`src/rtl/bats_parser_ip.sv`:
```
// bats_parser_ip: decodes BATS/CBOE PITCH sequenced units from 64-bit payload words into order-book commands.
// Optional debug mirror of accepted input words is built when BATS_DEBUG_EN is defined.
`timescale 1ns/1ps
module bats_parser_ip #(
    parameter int MSG_BUF_BYTES = 40
) (
    input  logic        Clk40,
    input  logic        reset,
    input  logic        enable_in,
    output logic        enable_out,
    input  logic        enable_clr,
    input  logic        ctrlind_00_Ready_For_Debug,
    output logic        ctrlind_01_Debug_Valid,
    output logic [63:0] ctrlind_02_Debug_Element,
    input  logic        ctrlind_03_Ready_for_OrderBook_Command,
    output logic        ctrlind_04_OrderBook_Command_Valid,
    output logic [63:0] ctrlind_05_Nanoseconds_U64,
    output logic [63:0] ctrlind_06_Seconds_U64,
    output logic [31:0] ctrlind_07_Remaining_Quantity_U32,
    output logic [31:0] ctrlind_08_Canceled_Quantity_U32,
    output logic [31:0] ctrlind_09_Executed_Quantity_U32,
    output logic [63:0] ctrlind_10_Price_U64,
    output logic [63:0] ctrlind_11_Symbol_U64,
    output logic [31:0] ctrlind_12_Quantity_U32,
    output logic [63:0] ctrlind_13_Order_Id_U64,
    output logic [7:0]  ctrlind_14_Side_U8,
    output logic [7:0]  ctrlind_15_OrderBook_Command_Type,
    input  logic        ctrlind_16_reset,
    input  logic [63:0] ctrlind_17_Bytes,
    input  logic [7:0]  ctrlind_18_Byte_Enables,
    input  logic        ctrlind_19_data_valid,
    output logic        ctrlind_20_Ready_for_Udp_Input,
    output logic [63:0] ctrlind_21_Bytes_echo,
    output logic [7:0]  ctrlind_22_Bytes_Valid
);

    localparam int BUF_W = MSG_BUF_BYTES * 8;

    typedef enum logic [1:0] {
        ST_HDR  = 2'd0,
        ST_MSG  = 2'd1,
        ST_DROP = 2'd2
    } state_t;

    typedef struct packed {
        logic [7:0]  typ;
        logic [31:0] ns;
        logic [31:0] sec;
        logic [31:0] cxl;
        logic [31:0] exe;
        logic [63:0] price;
        logic [47:0] sym;
        logic [31:0] qty;
        logic [63:0] oid;
        logic [7:0]  side;
    } cmd_t;

    function automatic logic [7:0] buf_byte(input logic [BUF_W-1:0] b, input int idx);
        if (idx < MSG_BUF_BYTES) begin
            return b[idx*8 +: 8];
        end else begin
            return 8'h00;
        end
    endfunction

    // Little-endian field of n bytes starting at message offset off.
    function automatic logic [63:0] le_field(input logic [BUF_W-1:0] b, input int off, input int n);
        logic [63:0] v;
        v = 64'h0;
        for (int k = 0; k < 8; k++) begin
            if (k < n) begin
                v[k*8 +: 8] = buf_byte(b, off + k);
            end else begin
                v[k*8 +: 8] = 8'h00;
            end
        end
        return v;
    endfunction

    // Symbol keeps wire order: first character lands in the top byte.
    function automatic logic [47:0] sym_field(input logic [BUF_W-1:0] b, input int off);
        logic [47:0] s;
        s = 48'h0;
        for (int k = 0; k < 6; k++) begin
            s[47 - k*8 -: 8] = buf_byte(b, off + k);
        end
        return s;
    endfunction

    state_t            state_q, state_d;
    logic [2:0]        hdr_cnt_q, hdr_cnt_d;
    logic [15:0]       hdr_len_q, hdr_len_d;
    logic [15:0]       rem_q, rem_d;
    logic [7:0]        msg_idx_q, msg_idx_d;
    logic [7:0]        msg_len_q, msg_len_d;
    logic [BUF_W-1:0]  buf_q, buf_d;
    logic [31:0]       seconds_q, seconds_d;
    logic [63:0]       word_q, word_d;
    logic [7:0]        lanes_q, lanes_d;
    logic [63:0]       echo_q, echo_d;
    logic [7:0]        echo_be_q, echo_be_d;
    logic              enable_out_q;
    logic              cmd_valid_q, cmd_valid_d;
    cmd_t              cmd_q, cmd_d;
    cmd_t              dec_s;
    logic              dec_hit_s;

    logic              clear_s;
    logic              ready_s;
    logic              accept_s;
    logic              byte_go_s;
    logic              msg_done_s;
    logic              dbg_block_s;
    logic [2:0]        sel_s;
    logic [7:0]        cur_byte_s;

    assign clear_s   = reset | ctrlind_16_reset | enable_clr;
    assign ready_s   = enable_in & (lanes_q == 8'h00) & ~cmd_valid_q & ~dbg_block_s;
    assign accept_s  = ctrlind_19_data_valid & ready_s;
    assign byte_go_s = enable_in & (lanes_q != 8'h00)
                       & (~cmd_valid_q | ctrlind_03_Ready_for_OrderBook_Command);

    // Pick the highest still-enabled lane as the next wire byte.
    always_comb begin
        sel_s = 3'd0;
        for (int i = 0; i < 8; i++) begin
            if (lanes_q[i]) begin
                sel_s = 3'(i);
            end else begin
                sel_s = sel_s;
            end
        end
        cur_byte_s = word_q[{sel_s, 3'b000} +: 8];
    end

    // Word capture and per-byte lane retirement.
    always_comb begin
        word_d    = word_q;
        lanes_d   = lanes_q;
        echo_d    = echo_q;
        echo_be_d = echo_be_q;
        if (accept_s) begin
            word_d    = ctrlind_17_Bytes;
            lanes_d   = ctrlind_18_Byte_Enables;
            echo_d    = ctrlind_17_Bytes;
            echo_be_d = ctrlind_18_Byte_Enables;
        end else if (byte_go_s) begin
            lanes_d[sel_s] = 1'b0;
        end else begin
            lanes_d = lanes_q;
        end
    end

    // Packet walker: header, message assembly and discard of malformed remainder.
    always_comb begin
        state_d    = state_q;
        hdr_cnt_d  = hdr_cnt_q;
        hdr_len_d  = hdr_len_q;
        rem_d      = rem_q;
        msg_idx_d  = msg_idx_q;
        msg_len_d  = msg_len_q;
        buf_d      = buf_q;
        msg_done_s = 1'b0;
        if (byte_go_s) begin
            case (state_q)
                ST_HDR: begin
                    hdr_cnt_d = hdr_cnt_q + 3'd1;
                    if (hdr_cnt_q == 3'd0) begin
                        hdr_len_d[7:0] = cur_byte_s;
                    end else if (hdr_cnt_q == 3'd1) begin
                        hdr_len_d[15:8] = cur_byte_s;
                    end else if (hdr_cnt_q == 3'd7) begin
                        if (hdr_len_q > 16'd8) begin
                            rem_d     = hdr_len_q - 16'd8;
                            msg_idx_d = 8'd0;
                            state_d   = ST_MSG;
                        end else begin
                            state_d = ST_HDR;
                        end
                    end else begin
                        hdr_len_d = hdr_len_q;
                    end
                end
                ST_MSG: begin
                    rem_d = rem_q - 16'd1;
                    if (msg_idx_q == 8'd0) begin
                        if ((cur_byte_s < 8'd2) || ({8'd0, cur_byte_s} > rem_q)) begin
                            state_d = (rem_q == 16'd1) ? ST_HDR : ST_DROP;
                        end else begin
                            msg_len_d      = cur_byte_s;
                            buf_d          = '0;
                            buf_d[7:0]     = cur_byte_s;
                            msg_idx_d      = 8'd1;
                        end
                    end else begin
                        for (int i = 0; i < MSG_BUF_BYTES; i++) begin
                            if (msg_idx_q == 8'(i)) begin
                                buf_d[i*8 +: 8] = cur_byte_s;
                            end else begin
                                buf_d[i*8 +: 8] = buf_q[i*8 +: 8];
                            end
                        end
                        if (msg_idx_q == msg_len_q - 8'd1) begin
                            msg_done_s = 1'b1;
                            msg_idx_d  = 8'd0;
                            state_d    = (rem_q == 16'd1) ? ST_HDR : ST_MSG;
                        end else begin
                            msg_idx_d = msg_idx_q + 8'd1;
                        end
                    end
                end
                ST_DROP: begin
                    rem_d   = rem_q - 16'd1;
                    state_d = (rem_q == 16'd1) ? ST_HDR : ST_DROP;
                end
                default: begin
                    state_d = ST_HDR;
                end
            endcase
        end else begin
            state_d = state_q;
        end
    end

    // Message decode from the assembled buffer including the byte arriving this cycle.
    always_comb begin
        dec_s     = '0;
        dec_hit_s = 1'b1;
        dec_s.sec = seconds_q;
        dec_s.ns  = 32'(le_field(buf_d, 2, 4));
        dec_s.oid = le_field(buf_d, 6, 8);
        case (buf_byte(buf_d, 1))
            8'h20: begin
                dec_s     = '0;
                dec_s.typ = 8'h01;
                dec_s.sec = 32'(le_field(buf_d, 2, 4));
            end
            8'h21: begin
                dec_s.typ   = 8'h02;
                dec_s.side  = buf_byte(buf_d, 14);
                dec_s.qty   = 32'(le_field(buf_d, 15, 4));
                dec_s.sym   = sym_field(buf_d, 19);
                dec_s.price = le_field(buf_d, 25, 8);
            end
            8'h22: begin
                dec_s.typ   = 8'h02;
                dec_s.side  = buf_byte(buf_d, 14);
                dec_s.qty   = 32'(le_field(buf_d, 15, 2));
                dec_s.sym   = sym_field(buf_d, 17);
                dec_s.price = le_field(buf_d, 23, 2) * 64'd100;
            end
            8'h23: begin
                dec_s.typ = 8'h03;
                dec_s.exe = 32'(le_field(buf_d, 14, 4));
            end
            8'h25: begin
                dec_s.typ = 8'h04;
                dec_s.cxl = 32'(le_field(buf_d, 14, 4));
            end
            8'h26: begin
                dec_s.typ = 8'h04;
                dec_s.cxl = 32'(le_field(buf_d, 14, 2));
            end
            8'h29: begin
                dec_s.typ = 8'h05;
            end
            default: begin
                dec_s     = '0;
                dec_hit_s = 1'b0;
            end
        endcase
    end

    // Command register and valid/ready handshake; Time messages also refresh latched seconds.
    always_comb begin
        cmd_valid_d = cmd_valid_q;
        cmd_d       = cmd_q;
        seconds_d   = seconds_q;
        if (cmd_valid_q && ctrlind_03_Ready_for_OrderBook_Command) begin
            cmd_valid_d = 1'b0;
        end else begin
            cmd_valid_d = cmd_valid_q;
        end
        if (msg_done_s && dec_hit_s) begin
            cmd_valid_d = 1'b1;
            cmd_d       = dec_s;
            if (dec_s.typ == 8'h01) begin
                seconds_d = dec_s.sec;
            end else begin
                seconds_d = seconds_q;
            end
        end else begin
            cmd_d = cmd_q;
        end
    end

    // State registers; everything holds while enable_in is low.
    always_ff @(posedge Clk40) begin
        if (clear_s) begin
            state_q     <= ST_HDR;
            hdr_cnt_q   <= 3'd0;
            hdr_len_q   <= 16'd0;
            rem_q       <= 16'd0;
            msg_idx_q   <= 8'd0;
            msg_len_q   <= 8'd0;
            buf_q       <= '0;
            seconds_q   <= 32'd0;
            word_q      <= 64'd0;
            lanes_q     <= 8'd0;
            echo_q      <= 64'd0;
            echo_be_q   <= 8'd0;
            cmd_valid_q <= 1'b0;
            cmd_q       <= '0;
        end else if (enable_in) begin
            state_q     <= state_d;
            hdr_cnt_q   <= hdr_cnt_d;
            hdr_len_q   <= hdr_len_d;
            rem_q       <= rem_d;
            msg_idx_q   <= msg_idx_d;
            msg_len_q   <= msg_len_d;
            buf_q       <= buf_d;
            seconds_q   <= seconds_d;
            word_q      <= word_d;
            lanes_q     <= lanes_d;
            echo_q      <= echo_d;
            echo_be_q   <= echo_be_d;
            cmd_valid_q <= cmd_valid_d;
            cmd_q       <= cmd_d;
        end
    end

    // Inverted enable mirror runs regardless of enable_in.
    always_ff @(posedge Clk40) begin
        if (clear_s) begin
            enable_out_q <= 1'b0;
        end else begin
            enable_out_q <= ~enable_in;
        end
    end

`ifdef BATS_DEBUG_EN
    logic        dbg_valid_q, dbg_valid_d;
    logic [63:0] dbg_elem_q, dbg_elem_d;

    // Debug mirror holds each accepted word until the debug sink takes it.
    always_comb begin
        dbg_valid_d = dbg_valid_q;
        dbg_elem_d  = dbg_elem_q;
        if (accept_s) begin
            dbg_valid_d = 1'b1;
            dbg_elem_d  = ctrlind_17_Bytes;
        end else if (dbg_valid_q && ctrlind_00_Ready_For_Debug) begin
            dbg_valid_d = 1'b0;
        end else begin
            dbg_valid_d = dbg_valid_q;
        end
    end

    // Debug registers.
    always_ff @(posedge Clk40) begin
        if (clear_s) begin
            dbg_valid_q <= 1'b0;
            dbg_elem_q  <= 64'd0;
        end else if (enable_in) begin
            dbg_valid_q <= dbg_valid_d;
            dbg_elem_q  <= dbg_elem_d;
        end
    end

    assign dbg_block_s              = dbg_valid_q;
    assign ctrlind_01_Debug_Valid   = dbg_valid_q;
    assign ctrlind_02_Debug_Element = dbg_elem_q;
`else
    logic dbg_unused_s;
    assign dbg_unused_s             = ctrlind_00_Ready_For_Debug;
    assign dbg_block_s              = 1'b0;
    assign ctrlind_01_Debug_Valid   = 1'b0;
    assign ctrlind_02_Debug_Element = 64'd0;
`endif

    assign enable_out                         = enable_out_q;
    assign ctrlind_04_OrderBook_Command_Valid = cmd_valid_q;
    assign ctrlind_05_Nanoseconds_U64         = {32'd0, cmd_q.ns};
    assign ctrlind_06_Seconds_U64             = {32'd0, cmd_q.sec};
    assign ctrlind_07_Remaining_Quantity_U32  = 32'd0;
    assign ctrlind_08_Canceled_Quantity_U32   = cmd_q.cxl;
    assign ctrlind_09_Executed_Quantity_U32   = cmd_q.exe;
    assign ctrlind_10_Price_U64               = cmd_q.price;
    assign ctrlind_11_Symbol_U64              = {cmd_q.sym, 16'h0000};
    assign ctrlind_12_Quantity_U32            = cmd_q.qty;
    assign ctrlind_13_Order_Id_U64            = cmd_q.oid;
    assign ctrlind_14_Side_U8                 = cmd_q.side;
    assign ctrlind_15_OrderBook_Command_Type  = cmd_q.typ;
    assign ctrlind_20_Ready_for_Udp_Input     = ready_s;
    assign ctrlind_21_Bytes_echo              = echo_q;
    assign ctrlind_22_Bytes_Valid             = echo_be_q;

endmodule

```
`config.mk`:
```
export PLATFORM = asap7
export DESIGN_NAME = bats_parser_ip
export DESIGN_NICKNAME = d
export VERILOG_FILES = /design/src/rtl/bats_parser_ip.sv
export SDC_FILE = /design/constraint.sdc
export NUM_CORES = 2
export LEC_CHECK = 0
export ABC_AREA = 1
export BUFFER_PORTS_ARGS = -buffer_cell BUFx2_ASAP7_75t_R
export CAP_MARGIN = 20
export CORE_MARGIN = 2
export CORE_UTILIZATION = 55
export CORNER = BC
export CTS_CLUSTER_SIZE = 16
export DETAILED_ROUTE_END_ITERATION = 12
export PLACE_DENSITY = 0.85
export SLEW_MARGIN = 10
export SYNTH_ARGS = -nofsm -noshare
export SYNTH_HDL_FRONTEND = slang
export SYNTH_SLANG_ARGS = --single-unit
```
`constraint.sdc`:
```
# times in ps, capacitances in fF
create_clock -name Clk40 -period 690 [get_ports Clk40]
set_input_delay 34.5 -clock Clk40 [delete_from_list [all_inputs] [get_ports Clk40]]
set_output_delay 34.5 -clock Clk40 [all_outputs]
set_load 1 [all_outputs]
```
Word-level counts from Yosys, hierarchy flattened
Index checks and enable logic that the tools add are counted.

Bits in registers: 775. Bits of input ports: 80. Output and inout port bits: 604. Logic and storage cells: 217.

Add/subtract/negate cells: 5. Multipliers: 1. Order comparisons: 5. Eq/ne operators: 53. Shift-type cells: 1. Multiplexer cells: 84. Bitwise logic cells: 14. Reduce and logical (&&, ||, !) cells: 30.

Operators by type and width (number): $mux W264 (4); $mux W8 (42); $pmux W144 S2 (1); $eq A8 B5 Y1 const B (16); $pmux W64 S2 (1); $eq A8 B4 Y1 const B (8); $eq A8 B6 Y1 const B (8); $mux W16 (4); $mux W64 (1); $pmux W32 S2 (1); $shiftx A64 B7 Y8 (1); $eq A8 B3 Y1 const B (4); $mux W32 (1); $pmux W16 S2 (1); $mul A16 B5 Y21 const B (1); $mux W3 (6); $eq A16 B1 Y1 const B (1); $eq A8 B1 Y1 const B (2); $eq A8 B2 Y1 const B (2); $gt A16 B4 Y1 const B (1); $gt A8 B16 Y1 (1); $logic_not A8 Y1 (2); $pmux W8 S2 (1); $sub A16 B1 Y16 const B (1); 39 further kinds (82).

Depth between registers and ports, before layout
Word-level depth: 20. Gate-level depth with buffers: 37. Gate-level depth less buffers: 33.

Worst setup path after synthesis
No wires, ideal clock.

Path type: register to register. From: register lanes_q[2]. To: register cmd_q, in the netlist ctrlind_10_Price_U64[20]. Library setup time: 15.2 ps. Data arrival time: 540.8 ps. Data required time: 674.8 ps. Path slack: 134.0 ps. Stages on the path, launching flop included: 35. Path buffers: 4. Period minus slack after synthesis: 556.0 ps. Cells stage by stage: DFFHQNx1 > INVx2 > OAI21x1 > AOI21x1 > OAI21x1 > BUFx6f > BUFx12f > BUFx12f > NAND2x2 > NAND3x1 > NAND2x1 > AND3x1 > INVx1 > NAND2x1 > NOR2x1 > AOI21x1 > AOI21x1 > AOI21x1 > BUFx6f > AOI21x1 > XOR2x2 > XOR2x2 > AND2x2 > INVx1 > FAx1 > INVx1 > AOI21x1 > OAI21x1 > OAI21x1 > INVx2 > NOR2x1 > INVx1 > AOI21x1 > OAI21x1 > AOI21x1.

Longest elaborated chain between the ends: 18. Elaborated cells on any way between the ends: 35. Those cells by class: 1 x mul; 2 x order compare; 7 x eq/ne; 1 x shift; 17 x mux; 2 x bitwise; 5 x reduce/logical.

RTL lines: start, declared (line 99) `logic [7:0] lanes_q, lanes_d;`; start signal, assigned (line 324) `lanes_q <= lanes_d;`; parallel branches: the longest is 18 deep, another holds $gt A8 B16 Y1; end signal, assigned (line 328) `cmd_q <= cmd_d;`; end, declared (line 104) `cmd_t cmd_q, cmd_d;`.

Several ways; the timed one is not identified. A chain may end at the register's enable or synchronous reset.

Final worst setup path
From: register lanes_q[2]. To: register cmd_q, in the netlist ctrlind_11_Symbol_U64[43].

Longest elaborated chain between the ends: 18. Elaborated cells on any way between the ends: 33. Those cells by class: 2 x order compare; 7 x eq/ne; 1 x shift; 16 x mux; 2 x bitwise; 5 x reduce/logical.

RTL lines: $mux W3 (6 in series) (line 127) `if (lanes_q[i]) begin`; $shiftx A64 B7 Y8 (line 133) `cur_byte_s = word_q[{sel_s, 3'b000} +: 8];`; $gt A8 B16 Y1 or $lt A8 B2 Y1 (tied branches) (line 187) `if ((cur_byte_s < 8'd2) || ({8'd0, cur_byte_s} > rem_q)) begin`; $logic_or A1 B1 Y1 (line 187); $mux W264 (line 187); $mux W264 (line 186) `if (msg_idx_q == 8'd0) begin`; $mux W264 (line 165) `case (state_q)`; $mux W264 (line 164) `if (byte_go_s) begin`; $eq A8 B6 Y1 (line 232) `case (buf_byte(buf_d, 1))`; $reduce_or A7 Y1 (no line); $mux W1 (line 232); $logic_and A1 B1 Y1 (line 284) `if (msg_done_s && dec_hit_s) begin`; $reduce_and A2 Y1 (no line).

Several ways; a longest one is shown, not always the timed one.

==> run metrics <==
Highest Clock Rate about 1500 MHz; commonest non-fill, non-tap cells in the layout DFFHQNx1 (770), BUFx2 (737), INVx1 (713); area of the die about 1400 sq um; HPWL after detailed placement around 11,000 um; number of flip-flops and latches in the synthesized netlist 770; GR M2 Demand/Resource 0.290; routed length on M4 about 2000 um; cell type of the slowest stage on the worst timing path DFFHQNx1; num ports 684; leakage component of the power 470 nW; final routed DRC violation total 0; count of input and output buffers 500; Critical Path Source lanes_q[2]; via count of the first global-routing pass between 40,000 and 50,000; setup repair after global routing missed its margin no; M4 routing resource usage after global routing 0.0370; growth of design area from synthesis to finish 9.19%; failing checks slew limit; data required time at the worst endpoint 758 ps; arrival time at the worst endpoint between 700 and 800 ps; maximum number of pins on one net before global-route repair between 150 and 200; most crowded layer after global routing M2; area of the core ~1100 sq um; final-layout setup total negative slack 0 ps; most common library cell in the layout ignoring fill and taps DFFHQNx1; overall via count from detail_route ~48,000; number of violations reported at the end of detailed-routing iteration 0 ~1,300; share of cells above drive strength 1 0.395; CTS tree built; clock slew at reported path FFs 12 ps; worst-case setup margin in the final layout around 17 ps; post-route clock period utilization 0.975; M3 track demand over resource 0.275; type of the most critical hold path in2reg; kind of end point of the critical path flop; via/cell ratio approximately 8.0; Synth Instances between 5,000 and 6,000; largest fanout on the critical path 63; number of endpoints failing setup at the final stage 0; drt wl/cell roughly 2.7 um; worst ir drop on vdd 0.00370 V; maximum level of the CTS H-tree 2; TritonRoute pass-1 iters 4; Netlist Area Pre-Place roughly 610 sq um; run status finished, violations left; number of nets with antenna violations after detailed routing 0; total wirelength of the detailed-routed design between 15,000 and 20,000 um; effective utilization at floorplan 0.559; count of nets after finishing roughly 5,700; count of yosys warnings during synthesis 1; pins over their slew limit between 200 and 250; post-placement setup slack roughly 22 ps; Worst-Skew Late Latency 86 ps; Netlist cell types 39; delay of the slowest cell on the worst path roughly 47 ps; transition time at the pin with the least slew margin roughly 420 ps; hold_sp reset; time the final worst path needs with I/O delays and setup roughly 670 ps; count of inserted antenna diode cells 0; final cell utilization of the core 0.610; total global-route track usage 0.130; proportion of synthesized chip area in sequential cells 0.367; total clock buffers created by CTS between 50 and 60; Rel. slew slack -0.298; last weighted congestion value of the routability-driven placer about 0.6; cell chosen for the clock root BUFx8; number of failing hold endpoints at the final stage 0; clock sink count 770; global-route wire length before repair around 24,000 um; average instance area after synthesis 0.120 sq um; M3 routed wirelength around 8000 um; PD cells slightly below 5000 nW/um^2; maximum clock skew at final layout around 13 ps; die outline height 37.4 um; M2 WL about 5400 um; Crit Path Category reg2reg; maximum clock path buffer count 3; leftover overflow at the end of global routing 0; Startpoint Class flop; count of maximum capacitance violations 0; row cnt ~120; start of the worst register-to-register path lanes_q[2]; DIE WIDTH around 37 um
per-layer routing:
metal | up-vias | part of all wire
M1 | 17700 | -
M2 | 25400 | 0.34
M3 | 3737 | 0.50
M4 | 631 | 0.12
M5 | 9 | 0.037
M6 | 0 | 0.00069
M7 | - | 0
layout make-up:
cell class	count	area, sq um
Fill cell	5213	427
Multi-Input combinational cell	3039	314
Sequential cell	770	225
Timing Repair Buffer	813	61.9
Inverter	738	32.7
Clock buffer	56	16.7
Tap cell	306	8.92
Tie cell	182	7.96
Clock inverter	5	1.47
flip-flops by register name, summed over array words and instances, names as in the netlist, 3 cells and up:
signal / flops
buf_q: 264
ctrlind_05_Nanoseconds_U64: 32
ctrlind_06_Seconds_U64: 32
ctrlind_08_Canceled_Quantity_U32: 32
ctrlind_09_Executed_Quantity_U32: 32
ctrlind_10_Price_U64: 64
ctrlind_11_Symbol_U64: 48
ctrlind_12_Quantity_U32: 32
ctrlind_13_Order_Id_U64: 64
ctrlind_14_Side_U8: 8
ctrlind_15_OrderBook_Command_Type: 3
ctrlind_21_Bytes_echo: 64
ctrlind_22_Bytes_Valid: 8
hdr_cnt_q: 3
hdr_len_q: 16
lanes_q: 8
msg_idx_q: 8
rem_q: 16
seconds_q: 32
synthesized netlist by cell type:
library cell	count	area share
NAND2x2	12	0.0029
XOR2x2	36	0.0094
AO21x1	564	0.081
XNOR2x2	6	0.0016
BUFx2	519	0.062
DFFHQNx1	770	0.37
BUFx4f	1	0.00019
INVx1	717	0.051
AOI211x1	3	0.00086
NAND3x1	27	0.0071
BUFx3	12	0.0017
AO32x1	119	0.023
BUFx12f	2	0.00086
AOI221x1	3	0.0010
TIELOx1	1	0.000071
NOR2x2	13	0.0031
AND4x1	9	0.0015
OAI22x1	204	0.049
FAx1	1	0.00033
OA21x2	470	0.078
AND5x1	6	0.0011
OR4x1	14	0.0023
OR3x1	2	0.00029
NOR2x1	164	0.023
OR5x1	9	0.0017
INVx2	21	0.0020
BUFx6f	9	0.0021
OR2x2	2	0.00029
AO221x1	2	0.00048
AO22x1	2	0.00043
AOI22x1	4	0.00095
NAND3x2	1	0.00048
OA211x2	253	0.048
AOI21x1	179	0.034
OAI21x1	153	0.029
AND2x2	516	0.074
NOR3x1	8	0.0021
AND3x1	63	0.0090
NAND2x1	194	0.028
logic make-up after synthesis:
group                      after synthesis  share of synthesized area
AOI/OAI and AO/OA                     1956                      0.345
buffers and inverters                 1281                      0.120
and+or+nand+nor                       1040                      0.157
DFF                                    770                      0.367
xor gates and xnor gates                42                     0.0110
adders and majority gates                1                   0.000333
other                                    1                  0.0000714
critical path, delay by kind of cell (launching register included):
family                 cells  cell delay, ps
AO/OA/AOI/OAI             11             203
buffers and inverters      8             127
flip-flops                 1              47
AND/OR/NAND/NOR           11             210
final timing paths:
check	to	slack, ps	cells past startpoint
max	ctrlind_11_Symbol_U64[43]	17	30
min	ctrlind_22_Bytes_Valid[2]	3	4
max reg2reg	ctrlind_11_Symbol_U64[43]	17	30
min reg2reg	rem_q[13]	44	1
stage by stage:
| stage | cell area, sq um | instances | total power, W | hold slack [ps] |
|---|---|---|---|---|
| 2_1_floorplan | 620 | 5272 | 0.00191 | 30.9 |
| 3_5_place_dp | 632 | 5607 | 0.00192 | 42.6 |
| 3_3_place_gp | 632 | 5607 | 0.00192 | 43.1 |
| 5_1_grt | 669 | 5909 | 0.00329 | 0.954 |
| 4_1_cts | 668 | 5903 | 0.00323 | 0.0243 |
| 6_report | 669 | 5909 | 0.00324 | 3.32 |
report_power, final:
part	total [W]	internal (W)	leakage [nW]	switching, W
sequential	0.00169	0.00169	127	0.00000258
clock	0.00134	0.000707	17.6	0.000632
combinational	0.000204	0.0000709	326	0.000133
timing repair:
item,CTS,global route
resized for setup,0,3
setup endpoints to repair,0,75
setup buffers,0,5
hold endpoints to repair,82,0
hold buffers,235,0
(Power assumes the default switching activity.)
